File: src/rtl/fpu_share_arbiter_pkg.sv
// Shared FPU opcodes, rounding mode, quiet-NaN constant and the arbiter state encoding.
// Imported by every file of the shared-FPU arbiter.
package fpu_pkg;

   localparam logic [2:0]  FPU_ADD       = 3'b000;
   localparam logic [2:0]  FPU_SUB       = 3'b001;
   localparam logic [2:0]  FPU_MUL       = 3'b010;
   localparam logic [2:0]  FPU_DIV       = 3'b011;

   localparam logic [1:0]  RMODE_NEAREST = 2'b00;

   localparam logic [63:0] FP64_QNAN     = 64'h7FF8000000000000;

   typedef enum logic [1:0] {
      IDLE  = 2'd0,
      ISSUE = 2'd1,
      WAIT  = 2'd2
   } state_t;

endpackage

File: src/rtl/fpu_share_arbiter_if.sv
// Requester-side bundle of the shared-FPU arbiter: request levels, packed operands, grant/done and result.
// The arbiter takes the slave modport; the requester side takes master.
interface fpu_share_arbiter_if #(
   parameter int N_REQ = 4
);
   logic [N_REQ-1:0]    req;
   logic [3*N_REQ-1:0]  req_op;
   logic [64*N_REQ-1:0] req_opa;
   logic [64*N_REQ-1:0] req_opb;
   logic [N_REQ-1:0]    gnt;
   logic [N_REQ-1:0]    done;
   logic [63:0]         result;
   logic                busy;

   modport master (
      output req, req_op, req_opa, req_opb,
      input  gnt, done, result, busy
   );

   modport slave (
      input  req, req_op, req_opa, req_opb,
      output gnt, done, result, busy
   );
endinterface

File: src/rtl/fpu_share_arbiter_picker.sv
// Combinational round-robin select: first set req bit at or above rr_ptr, wrapping to 0.
// Zero latency; any is low and gnt_next is zero when no request is pending.
module rr_picker #(
   parameter  int N_REQ = 4,
   localparam int IW    = $clog2(N_REQ)
) (
   input  logic [N_REQ-1:0] req,
   input  logic [IW-1:0]    rr_ptr,
   output logic [N_REQ-1:0] gnt_next,
   output logic [IW-1:0]    index,
   output logic             any
);

   int pos;

   always_comb begin
      gnt_next = '0;
      index    = '0;
      any      = 1'b0;
      pos      = 0;
      for (int k = 0; k < N_REQ; k++) begin
         pos = int'(rr_ptr) + k;
         if (pos >= N_REQ) pos = pos - N_REQ;
         if (!any && req[pos]) begin
            any           = 1'b1;
            index         = IW'(pos);
            gnt_next[pos] = 1'b1;
         end
      end
   end

endmodule

File: src/rtl/fpu_share_arbiter.sv
// Shares one FPU among N_REQ requesters: round-robin grant, operand latch, one-cycle enable, result steering.
// Issue-to-done is FPU latency + 2; requesters hold req until done. `define FPU_TIMEOUT_EN adds a watchdog.
module fpu_share_arbiter
   import fpu_pkg::*;
#(
   parameter int         N_REQ       = 4,
   parameter logic [1:0] RMODE       = RMODE_NEAREST,
   parameter int         TIMEOUT_CYC = 255
) (
   input  logic                clk_operation,
   input  logic                rst,
   fpu_share_arbiter_if.slave  rq,
   output logic                fpu_enable,
   output logic [2:0]          fpu_op,
   output logic [1:0]          fpu_rmode,
   output logic [63:0]         fpu_opa,
   output logic [63:0]         fpu_opb,
   input  logic [63:0]         fpu_out,
   input  logic                fpu_ready,
   output logic                timeout_err
);

   localparam int IW = $clog2(N_REQ);

   state_t           state, state_next;
   logic [IW-1:0]    rr_ptr;
   logic [IW-1:0]    gnt_idx;
   logic [IW-1:0]    pick_idx;
   logic [N_REQ-1:0] pick_oh;
   logic             pick_any;
   logic             ready_q;
   logic             complete;
   logic             expire;

   rr_picker #(.N_REQ(N_REQ)) u_picker (
      .req      (rq.req),
      .rr_ptr   (rr_ptr),
      .gnt_next (pick_oh),
      .index    (pick_idx),
      .any      (pick_any)
   );

   // Only a rising edge of ready counts as completion.
   assign complete  = (state == WAIT) && fpu_ready && !ready_q;
   assign fpu_rmode = RMODE;

`ifdef FPU_TIMEOUT_EN
   localparam int CW = $clog2(TIMEOUT_CYC + 1);
   logic [CW-1:0] tmo_cnt;

   always_ff @(posedge clk_operation) begin
      if (rst)                 tmo_cnt <= '0;
      else if (state == ISSUE) tmo_cnt <= '0;
      else if (state == WAIT)  tmo_cnt <= tmo_cnt + 1'b1;
   end

   // Fires on the edge where the WAIT count would reach TIMEOUT_CYC.
   assign expire = (state == WAIT) && !complete && (tmo_cnt == CW'(TIMEOUT_CYC - 1));

   always_ff @(posedge clk_operation) begin
      if (rst)         timeout_err <= 1'b0;
      else if (expire) timeout_err <= 1'b1;
   end
`else
   assign expire      = 1'b0;
   assign timeout_err = 1'b0 && (TIMEOUT_CYC != 0);
`endif

   always_ff @(posedge clk_operation) begin
      if (rst) state <= IDLE;
      else     state <= state_next;
   end

   always_comb begin
      state_next = state;
      case (state)
         IDLE:    if (pick_any) state_next = ISSUE;
         ISSUE:   state_next = WAIT;
         WAIT:    if (complete || expire) state_next = IDLE;
         default: state_next = IDLE;
      endcase
   end

   always_comb begin
      fpu_enable = 1'b0;
      rq.busy    = 1'b0;
      if (state == ISSUE) fpu_enable = 1'b1;
      if (state != IDLE)  rq.busy    = 1'b1;
   end

   always_ff @(posedge clk_operation) begin
      if (rst) begin
         rr_ptr    <= '0;
         gnt_idx   <= '0;
         rq.gnt    <= '0;
         rq.done   <= '0;
         rq.result <= '0;
         fpu_op    <= '0;
         fpu_opa   <= '0;
         fpu_opb   <= '0;
         ready_q   <= 1'b0;
      end else begin
         rq.done <= '0;
         ready_q <= (state == ISSUE) ? 1'b0 : fpu_ready;
         case (state)
            IDLE: begin
               if (pick_any) begin
                  rq.gnt  <= pick_oh;
                  gnt_idx <= pick_idx;
                  fpu_op  <= rq.req_op[3*int'(pick_idx) +: 3];
                  fpu_opa <= rq.req_opa[64*int'(pick_idx) +: 64];
                  fpu_opb <= rq.req_opb[64*int'(pick_idx) +: 64];
               end
            end
            WAIT: begin
               if (complete || expire) begin
                  rq.result <= complete ? fpu_out : FP64_QNAN;
                  rq.done   <= rq.gnt;
                  rq.gnt    <= '0;
                  rr_ptr    <= (gnt_idx == IW'(N_REQ - 1)) ? '0 : gnt_idx + 1'b1;
               end
            end
            default: ;
         endcase
      end
   end

endmodule
File: src/flat_wrapper.sv
// flat-port wrapper written by rule: the top's interface ports become plain ports
module fpu_share_arbiter_flat import fpu_pkg::*;
#(
   parameter int         N_REQ       = 4,
   parameter logic [1:0] RMODE       = RMODE_NEAREST,
   parameter int         TIMEOUT_CYC = 255
)
  (clk_operation, rst, fpu_enable, fpu_op, fpu_rmode, fpu_opa, fpu_opb, fpu_out, fpu_ready, timeout_err, rq_req, rq_req_op, rq_req_opa, rq_req_opb, rq_gnt, rq_done, rq_result, rq_busy);
  fpu_share_arbiter_if #(.N_REQ(N_REQ)) rq_i ();
  input  logic clk_operation;
  input  logic rst;
  output logic fpu_enable;
  output logic [2:0] fpu_op;
  output logic [1:0] fpu_rmode;
  output logic [63:0] fpu_opa;
  output logic [63:0] fpu_opb;
  input  logic [63:0] fpu_out;
  input  logic fpu_ready;
  output logic timeout_err;
  input wire logic [$bits(rq_i.req)-1:0] rq_req;
  input wire logic [$bits(rq_i.req_op)-1:0] rq_req_op;
  input wire logic [$bits(rq_i.req_opa)-1:0] rq_req_opa;
  input wire logic [$bits(rq_i.req_opb)-1:0] rq_req_opb;
  output wire logic [$bits(rq_i.gnt)-1:0] rq_gnt;
  output wire logic [$bits(rq_i.done)-1:0] rq_done;
  output wire logic [$bits(rq_i.result)-1:0] rq_result;
  output wire logic [$bits(rq_i.busy)-1:0] rq_busy;
  assign rq_i.req = rq_req;
  assign rq_i.req_op = rq_req_op;
  assign rq_i.req_opa = rq_req_opa;
  assign rq_i.req_opb = rq_req_opb;
  assign rq_gnt = rq_i.gnt;
  assign rq_done = rq_i.done;
  assign rq_result = rq_i.result;
  assign rq_busy = rq_i.busy;
  fpu_share_arbiter #(.N_REQ(N_REQ), .RMODE(RMODE), .TIMEOUT_CYC(TIMEOUT_CYC)) u_core (.clk_operation(clk_operation), .rst(rst), .rq(rq_i), .fpu_enable(fpu_enable), .fpu_op(fpu_op), .fpu_rmode(fpu_rmode), .fpu_opa(fpu_opa), .fpu_opb(fpu_opb), .fpu_out(fpu_out), .fpu_ready(fpu_ready), .timeout_err(timeout_err));
endmodule
File: config.mk
export PLATFORM = asap7
export DESIGN_NAME = fpu_share_arbiter_flat
export DESIGN_NICKNAME = d
export VERILOG_FILES = /design/src/rtl/fpu_share_arbiter_pkg.sv /design/src/rtl/fpu_share_arbiter_if.sv /design/src/rtl/fpu_share_arbiter_picker.sv /design/src/rtl/fpu_share_arbiter.sv /design/src/flat_wrapper.sv
export SDC_FILE = /design/constraint.sdc
export NUM_CORES = 1
export LEC_CHECK = 0
export BUFFER_PORTS_ARGS = -buffer_cell BUFx2_ASAP7_75t_R
export CAP_MARGIN = 20
export CORE_AREA = 1 1 26.8 27
export CORNER = TC
export DETAILED_ROUTE_END_ITERATION = 8
export DIE_AREA = 0 0 27.8 28
export HOLD_SLACK_MARGIN = 8.0
export PLACE_DENSITY = 0.59
export SYNTH_ARGS = -nofsm -noshare
export SYNTH_HDL_FRONTEND = slang
export SYNTH_SLANG_ARGS = --single-unit
File: constraint.sdc
# times in ps, capacitances in fF
create_clock -name clk_operation -period 310 [get_ports clk_operation]
set_input_delay 46.5 -clock clk_operation [delete_from_list [all_inputs] [get_ports clk_operation]]
set_output_delay 46.5 -clock clk_operation [all_outputs]
set_load 2 [all_outputs]
== Word level (Yosys, flattened, before mapping) ==
Cells that the tools add are included.
Cells by class
  add/subtract/negate cells: 8
  multipliers: 1
  divide/modulo/power cells: 0
  order comparisons: 12
  equality and inequality tests: 5
  shift operators: 3
  muxes and demuxes: 45
  bitwise gates (word level): 5
  reductions and logical operators: 22
Operator list (count)
  indexed part select 256 x 9 -> 64 bit: 2
  greater-or-equal comparator 32 x 1 -> 1 bit, second input constant: 4
  < comparator 32 x 4 -> 1 bit, second input constant: 4
  two-way mux 32 bit: 4
  indexed part select 12 x 32 -> 3 bit: 1
  two-way mux 4 bit: 6
  two-way mux 1 bit: 18
  two-way mux 2 bit: 7
  bitwise OR 4 bit: 3
  subtractor 3 x 3 -> 4 bit, second input constant: 3
  greater-or-equal comparator 3 bit, second input constant: 3
  logical AND 1 bit: 9
  binary-select mux 1 bit (select 2 bit): 4
  demux 1 bit (select 2 bit): 4
  case mux 4 bit (2 select lines): 1
  adder 2 x 2 -> 3 bit, second input constant: 2
  case mux 2 bit (3 select lines): 1
  AND reduction 2 bit: 3
  == test 2 bit, second input constant: 2
  zero test 1 bit: 4
  multiplier 2 x 2 -> 4 bit, first input constant: 1
  inequality test 2 x 1 -> 1 bit, second input constant: 2
  nonzero test 2 bit: 2
  subtractor 2 x 3 -> 4 bit, second input constant: 1
  other kinds (9): 10
Storage, ports and cells
  register bits: 210
  bits in latches: 0
  RAM bits: 0
  memory bits (read-only): 0
  input bits: 595
  output and inout port bits: 208
  memories: 0

== Depth between registers and ports, before layout ==
Gate-level depths: netlist of the first run.
  word-level depth: 17
  gate-level depth with buffers: 9
  mapped depth without buffers: 5

== Hierarchy ==
A second synthesis of the first run with hierarchy kept.
Second synthesis, totals
  cell total of the unflattened synthesis: 1808
  area total of the unflattened synthesis: 194.978 um^2
Modules (own cells, without submodules)
  fpu_share_arbiter: instances 1, cells an instance 1779, area each 191.742 um^2
  rr_picker: instances 1, cells an instance 29, area each 3.237 um^2

== Worst setup path before layout of the first run ==
No wires, ideal clock.
  kind: register to register
  start: register u_core.rr_ptr[1]
  end: register u_core.fpu_op[0]
  library setup time: 6.8 ps
  arrival time: 273.7 ps
  required time: 303.2 ps
  slack: 29.6 ps
  stages on the path, launching flop included: 9
  period minus slack after synthesis: 280.4 ps
  cells stage by stage: DFFHQNx1 > BUFx3 > OA211x2 > BUFx6f > OA211x2 > BUFx6f > AND2x4 > BUFx4f > AO222x2
Between the ends
  longest elaborated chain between the ends: 17
  elaborated cells on any way between the ends: 44
  those cells by class: add/sub: 7; mul: 1; order compare: 4; shift: 1; mux: 24; reduce/logical: 7
RTL lines
  from (decl): RTL line fpu_share_arbiter.sv:26  | logic [IW-1:0] rr_ptr;
  from (signal assigned): RTL line fpu_share_arbiter.sv:120  | rr_ptr <= (gnt_idx == IW'(N_REQ - 1)) ? '0 : gnt_idx + 1'b1;
  branches (longest 17 deep; another with subtractor 3 x 3 -> 4 bit)
  to (signal assigned): RTL line fpu_share_arbiter.sv:110  | fpu_op <= rq.req_op[3*int'(pick_idx) +: 3];
  to (decl): RTL line fpu_share_arbiter.sv:14  | output logic [2:0] fpu_op,
Parallel ways; which one is timed is not known. The select of a mux whose other input is x is not followed.
A chain may end at the register's enable or synchronous reset.

== Final worst setup path of the first run ==
  start: register u_core.rr_ptr[0]
  end: register u_core.fpu_opa[33]
Between the ends
  longest elaborated chain between the ends: 16
  elaborated cells on any way between the ends: 43
  those cells by class: add/sub: 7; order compare: 4; shift: 1; mux: 24; reduce/logical: 7
RTL lines
  branches (longest 16 deep; another with subtractor 3 x 3 -> 4 bit)
  to (signal assigned): RTL line fpu_share_arbiter.sv:111  | fpu_opa <= rq.req_opa[64*int'(pick_idx) +: 64];
  to (decl): RTL line fpu_share_arbiter.sv:16  | output logic [63:0] fpu_opa,
Parallel ways; which one is timed is not known. The select of a mux whose other input is x is not followed.

==> qor_table.md, run 1 <==
| Result | Reported | Unit |
|---|---|---|
| Worst hold margin | 11.8 | ps |
| Post-synthesis async set-or-reset flop share | 0 | % |
| Worst reg2reg path depth | 8 | - |
| DP Worst Slack | -8.16 | ps |
| Library cells used by synthesis | 26 | - |
| Cell depth of the worst hold path | 4 | - |
| Total wire length after detailed routing | 7.86 | mm |
| Final critical-path required period | 317 | ps |
| Source-to-sink clock delay at the later pin of the worst-skew pair | 82 | ps |
| Failing checks | setup timing | - |
| Total iterations of the first detailed-routing run | 6 | - |
| Number of clock sinks | 210 | - |
| Final standard cell count with taps included and fillers excluded | 2789 | - |
| Startpoint of the worst register-to-register path | u_core.rr_ptr[0] | - |
| Number of endpoints with negative hold slack in the final report | 0 | - |
| Start point of the worst hold path | rq_req_opb[154] | - |
| Total length of routed M3 wires | 3.53 | mm |
| Total via count in the routed design | 21100 | - |
| Number of violations of the max-capacitance limit | 0 | - |
| Data required, critical path | 379 | ps |
| Yosys reg bits | 210 | - |
| Transition time of the tightest slew-check pin | 204 | ps |
| Fin nets | 3135 | - |
| Ys flop type | DFFHQNx1_ASAP7_75t_R | - |
| WL/cell | 2.82 | um |
| Worst-path fanout max | 42 | - |
| Kind of start point of the critical path | register | - |
| Run status | finished with violations | - |
| GP Congestion | 0.599 | - |
| Worst slew slack as a fraction of its limit | 36.1 | % |
| Final worst-path cycle share | 102 | % |
| Vias in the first global route | 19600 | - |
| Starting utilization of the core area | 29.4 | % |
| Die H | 28 | um |
| Total global routing track utilization | 11.3 | % |
| P_leak | 275 | nW |
| Die Footprint | 778 | um^2 |
| Count of endpoints failing setup in the final report | 15 | - |
| Setup repair after global routing missed its margin | yes | - |
| Deepest level of the CTS H-tree | 1 | - |
| Cell at the root of the clock tree | BUFx8_ASAP7_75t_R | - |
| Routed M4 length | 1.25 | mm |
| Global-route wire length before repair | 11.3 | mm |
| Synthesis warning total | 1 | - |
| Sequential cell area | 61.2 | um^2 |
| Master of the slowest instance on the critical path | DFFHQNx1_ASAP7_75t_R | - |
| Data arrival time of the critical path | 386 | ps |
| CP Class | register to register | - |
| Total placed cells including tap cells | 2536 | - |
| I/O pins | 803 | - |
| Peak clock frequency supported by timing | 3.16 | GHz |
| Largest incremental delay on the critical path | 67 | ps |
| Core Box Area | 668 | um^2 |
| Sum of routed wire segments on M2 | 2.55 | mm |
| CTS Buf Count | 14 | - |
| Total of buffers placed on input and output ports | 799 | - |
| Largest clock skew in the final design | 6.41 | ps |
| Count of mapped cells out of synthesis | 1603 | - |
| Type of the most critical hold path | primary input to register | - |
| Post-synthesis instance area | 196 | um^2 |
| Antenna-violating nets left | 0 | - |
| Critical Path, Cell by Cell | NAND2x2 > OA211x2 > BUFx6f > BUFx12f > BUFx12f > OA211x2 > AOI21x1 > AOI221x1 | - |
| Most used cells in the layout excluding fill and tap cells | BUFx2_ASAP7_75t_R (1013), OA211x2_ASAP7_75t_R (333), AO21x1_ASAP7_75t_R (236) | - |
| Final worst-path setup slack | -6.85 | ps |
| Mapped Avg Cell Area | 0.122 | um^2 |
| Most common cell after layout, fill and taps aside | BUFx2_ASAP7_75t_R | - |
| HPWL after detailed placement | 5.93 | mm |
| Worst setup slack for register-to-register paths | -7 | ps |
| Multi-input combinational cell area | 110 | um^2 |
| CP endpoint kind | register | - |
| Endpoint of the lowest-slack register-to-register path | u_core.fpu_opa[33] | - |
| Worst vdd ir | 3.93 | mV |
| Layout overhead on the synthesized area | 44.8 | % |
| Number of antenna cells inserted | 0 | - |
| Number of design-rule violations left by the first detailed-router iteration | 642 | - |
| Pins Over Slew Limit | 0 | - |
| Worst hold path endpoint | u_core.fpu_opb[26] | - |
| # DRC | 0 | - |
| Via density | 7.56 | - |
| Largest net degree at the start of global routing | 84 | - |
| Power per Cell Area | 9380 | nW/um^2 |
| Horizontal die dimension | 27.8 | um |
| Share of the core filled with cells | 42.5 | % |
| Fillers | 3363 | - |
| Fraction of final layout cells sized beyond drive strength 1 | 65.4 | % |
| Register area share after synthesis | 31.2 | % |
| Clock Pin Slew Worst Setup and Hold Paths | 17 | ps |
| Overall overflow remaining after global route | 0 | - |
| Standard-cell row count | 96 | - |
| Clock Tree Buf Depth | 3 | - |
| Clock tree from TritonCTS | built | - |
-- registers in the layout, indices dropped and copies added, names as in the netlist --
register / cells
u_core.rr_ptr: 2
u_core.gnt_idx: 2
u_core.rq.done: 4
u_core.fpu_op: 3
u_core.state: 2
u_core.rq.result: 64
u_core.ready_q: 1
u_core.fpu_opb: 64
u_core.fpu_opa: 64
u_core.rq.gnt: 4
-- logic make-up (layout without fill, tap and decap cells) --
group,after synthesis,count (layout),synth area share [%]
DFF,210,210,31.2
other,1,3,0.0223
xor gates and xnor gates,1,1,0.0818
and+or+nand+nor,198,198,8.90
buffers and inverters,414,1357,12.7
AOI/OAI and AO/OA,779,779,47.1
-- report_power, final --
part	internal [mW]	leakage [nW]	switching, mW
registers	0.948	47.0	0.0575
clock network	0.357	8.27	0.301
logic	0.536	220	0.464
total	1.84	275	0.823
-- repair_timing --
item                                   in CTS  in global routing
hold buffers                              196                 16
endpoints found under the hold margin      91                 15
cloned                                      1                  8
gates resized for setup                     4                 57
pin swaps                                   2                 57
setup endpoints to repair                  54                129
setup buffers                               4                  4
-- per-stage QoR --
| stage | TNS, ps | cell area, um^2 | power (mW) |
|---|---|---|---|
| 6_report | -55.7 | 284 | 2.66 |
| 5_1_grt | -721 | 284 | 2.74 |
| 4_1_cts | -40.0 | 278 | 2.64 |
| 3_5_place_dp | -229 | 258 | 1.95 |
| 3_3_place_gp | -296 | 258 | 1.95 |
| 2_1_floorplan | 0 | 196 | 1.62 |
-- final cells by class --
type,instances,area share (%)
Multi-Input combinational cell,978,38.8
Timing Repair Buffer,1120,31.9
Sequential cell,210,21.6
Inverter,213,3.29
Tap cell,241,2.47
Clock buffer,22,1.87
Clock inverter,2,0.0513
Tie cell,3,0.0462
-- synth_stat cells, types with 2 or more instances --
cell                  count  area (um^2)
OA211x2_ASAP7_75t_R     333         38.8
AO21x1_ASAP7_75t_R      239         20.9
INVx1_ASAP7_75t_R       213         9.32
DFFHQNx1_ASAP7_75t_R    210         61.2
BUFx2_ASAP7_75t_R       176         12.8
NOR2x1_ASAP7_75t_R      105         9.19
AO222x2_ASAP7_75t_R     101         17.7
OR2x2_ASAP7_75t_R        67         5.86
AOI21x1_ASAP7_75t_R      62         7.23
AOI221x1_ASAP7_75t_R     31         6.33
AND3x1_ASAP7_75t_R       12         1.05
BUFx3_ASAP7_75t_R        12         1.05
OA21x2_ASAP7_75t_R        9        0.919
BUFx4f_ASAP7_75t_R        8        0.933
AND2x2_ASAP7_75t_R        5        0.437
BUFx6f_ASAP7_75t_R        5        0.729
NAND2x1_ASAP7_75t_R       5        0.437
OAI21x1_ASAP7_75t_R       2        0.233
-- worst max-delay path by stage --
stage | start | endpoint | slack (ps) | cells after the start
after floorplan | u_core.rr_ptr[1] | u_core.fpu_op[0] | 30 | 8
after global placement | u_core.rr_ptr[0] | u_core.fpu_opb[20] | -13 | 8
after detailed placement | rq_req[0] | u_core.fpu_opa[55] | -8 | 8
after CTS | u_core.rr_ptr[0] | u_core.fpu_opb[48] | -3 | 9
after global routing | u_core.rr_ptr[0] | u_core.fpu_opb[46] | -12 | 8
final | u_core.rr_ptr[0] | u_core.fpu_opa[33] | -7 | 8
-- layer usage --
layer	global-route usage [%]	part of all wire (%)	vias up
M5	4.50	6.9	0
M1	-	-	7766
M6	0	0	0
M2	23.8	32	10800
M7	0	0	-
M3	21.4	45	1984
M4	5.90	16	489
-- critical path: cells and delay by family, from the launching register on --
kind / cells / cell delay (ps)
AOI/OAI and AO/OA: 4 / 115
buffers and inverters: 3 / 82
DFF: 1 / 67
and+or+nand+nor: 1 / 14
Note: power is estimated with default switching activity, not from simulation.
==> inputs of run 2 (changes only) <==
--- a/config.mk
+++ b/config.mk
@@ -13,6 +13,7 @@
 export DIE_AREA = 0 0 27.8 28
 export HOLD_SLACK_MARGIN = 8.0
 export PLACE_DENSITY = 0.59
+export SKIP_CTS_REPAIR_TIMING = 1
 export SYNTH_ARGS = -nofsm -noshare
 export SYNTH_HDL_FRONTEND = slang
 export SYNTH_SLANG_ARGS = --single-unit
==> qor_table.md, run 2 (synthesis results as in run 1) <==
| Result | Reported | Unit |
|---|---|---|
| Fraction of final layout cells sized beyond drive strength 1 | 65.1 | % |
| Vias in the first global route | 18600 | - |
| Most used cells in the layout excluding fill and tap cells | BUFx2_ASAP7_75t_R (988), OA211x2_ASAP7_75t_R (333), AO21x1_ASAP7_75t_R (236) | - |
| # DRC | 0 | - |
| Cell depth of the worst hold path | 4 | - |
| Deepest level of the CTS H-tree | 1 | - |
| Clock Tree Buf Depth | 3 | - |
| CTS Buf Count | 14 | - |
| Number of violations of the max-capacitance limit | 0 | - |
| Largest net degree at the start of global routing | 84 | - |
| Standard-cell row count | 96 | - |
| Final critical-path required period | 323 | ps |
| Final standard cell count with taps included and fillers excluded | 2771 | - |
| Global-route wire length before repair | 10.9 | mm |
| Transition time of the tightest slew-check pin | 214 | ps |
| Data required, critical path | 387 | ps |
| Starting utilization of the core area | 29.4 | % |
| Final worst-path cycle share | 104 | % |
| Data arrival time of the critical path | 401 | ps |
| Power per Cell Area | 9420 | nW/um^2 |
| Via density | 7.60 | - |
| GP Congestion | 0.599 | - |
| Clock Pin Slew Worst Setup and Hold Paths | 16 | ps |
| Total wire length after detailed routing | 7.91 | mm |
| Total placed cells including tap cells | 2536 | - |
| Core Box Area | 668 | um^2 |
| WL/cell | 2.85 | um |
| Clock tree from TritonCTS | built | - |
| HPWL after detailed placement | 5.93 | mm |
| Registers with the most flip-flops | u_core.fpu_opa (64), u_core.fpu_opb (64), u_core.rq.result (64) | - |
| Number of design-rule violations left by the first detailed-router iteration | 617 | - |
| Start point of the worst hold path | rq_req_opa[154] | - |
| Total global routing track utilization | 11.0 | % |
| CP Class | register to register | - |
| CP endpoint kind | register | - |
| Critical Path, Cell by Cell | BUFx3 > NAND2x2 > OA211x2 > BUFx3 > OAI21x1 > BUFx6f > BUFx6f > BUFx12f > AO21x1 > AO222x2 | - |
| Fin nets | 3117 | - |
| Launch point of the critical path | u_core.rr_ptr[0] | - |
| Type of the most critical hold path | primary input to register | - |
| Count of endpoints failing setup in the final report | 105 | - |
| Total via count in the routed design | 21100 | - |
| Final worst-path setup slack | -13.3 | ps |
| Worst hold margin | 8.84 | ps |
| Kind of start point of the critical path | register | - |
| Final total power | 2.66 | mW |
| Antenna-violating nets left | 0 | - |
| Total of buffers placed on input and output ports | 799 | - |
| Source-to-sink clock delay at the later pin of the worst-skew pair | 82 | ps |
| Startpoint of the worst register-to-register path | u_core.rr_ptr[0] | - |
| DP Worst Slack | -8.16 | ps |
| P_leak | 274 | nW |
| Failing checks | setup timing | - |
| Pins Over Slew Limit | 0 | - |
| Setup repair after global routing missed its margin | yes | - |
| Number of antenna cells inserted | 0 | - |
| Worst-path fanout max | 27 | - |
| Largest clock skew in the final design | 5.98 | ps |
| Most common cell after layout, fill and taps aside | BUFx2_ASAP7_75t_R | - |
| Peak clock frequency supported by timing | 3.09 | GHz |
| Worst setup slack for register-to-register paths | -13 | ps |
| I/O pins | 803 | - |
| Cell at the root of the clock tree | BUFx8_ASAP7_75t_R | - |
| Worst hold path endpoint | u_core.fpu_opa[26] | - |
| Worst vdd ir | 3.91 | mV |
| Worst slew slack as a fraction of its limit | 33.2 | % |
| Die H | 28 | um |
| Total iterations of the first detailed-routing run | 5 | - |
| Overall overflow remaining after global route | 0 | - |
| Horizontal die dimension | 27.8 | um |
| Endpoint of the lowest-slack register-to-register path | u_core.fpu_opb[14] | - |
| Layout overhead on the synthesized area | 44.2 | % |
| Master of the slowest instance on the critical path | DFFHQNx1_ASAP7_75t_R | - |
| Largest incremental delay on the critical path | 60 | ps |
| Run status | finished with violations | - |
| Die Footprint | 778 | um^2 |
| Share of the core filled with cells | 42.4 | % |
| Number of endpoints with negative hold slack in the final report | 0 | - |
| Number of clock sinks | 210 | - |
| Worst reg2reg path depth | 10 | - |
==> run 2: cell type report <==
type / count / area [um^2]
inverters: 213 / 9.33
multi-input cells: 978 / 110
well taps: 241 / 7.03
clock buffers: 22 / 5.32
repair buffers: 1102 / 89.5
fillers: 3384 / 385
tie cells: 3 / 0.131
clock inverters: 2 / 0.146
flip-flops and latches: 210 / 61.2
==> run 2: critical path: cells and delay by family (launching register included) <==
kind	cells	cell delay, ps
AOI/OAI and AO/OA	4	118
DFF	1	60
and+or+nand+nor	1	13
buffers and inverters	5	116
==> run 2: worst max path at each step <==
stage / end / slack (ps) / cells after the start
2_1_floorplan: u_core.fpu_op[0] / 30 / 8
3_3_place_gp: u_core.fpu_opb[20] / -13 / 8
3_5_place_dp: u_core.fpu_opa[55] / -8 / 8
4_1_cts: u_core.fpu_opb[28] / -14 / 8
5_1_grt: u_core.fpu_opa[33] / -21 / 11
6_report: u_core.fpu_opb[14] / -13 / 10
==> run 2: where the power goes <==
group	switching (mW)	total (mW)	internal, mW
Clock	0.301	0.657	0.357
Sequential	0.0576	1.01	0.948
Combinational	0.465	1.00	0.535
==> run 2: metrics by stage <==
step / TNS (ps) / cell area [um^2]
2_1_floorplan: 0 / 196
5_1_grt: -1552 / 283
3_3_place_gp: -296 / 258
6_report: -771 / 283
3_5_place_dp: -229 / 258
4_1_cts: -255 / 263
==> run 2: layer usage <==
layer | wire length [um] | part of all wire (%) | vias to the layer above | GRT usage [%]
M1 | - | - | 7730 | -
M7 | 3 | 0.038 | - | 0.0498
M6 | 0 | 0 | 2 | 0.00799
M3 | 3520 | 44 | 1982 | 20.2
M5 | 561 | 7.1 | 2 | 4.78
M4 | 1240 | 16 | 497 | 6.37
M2 | 2590 | 33 | 10800 | 23.1
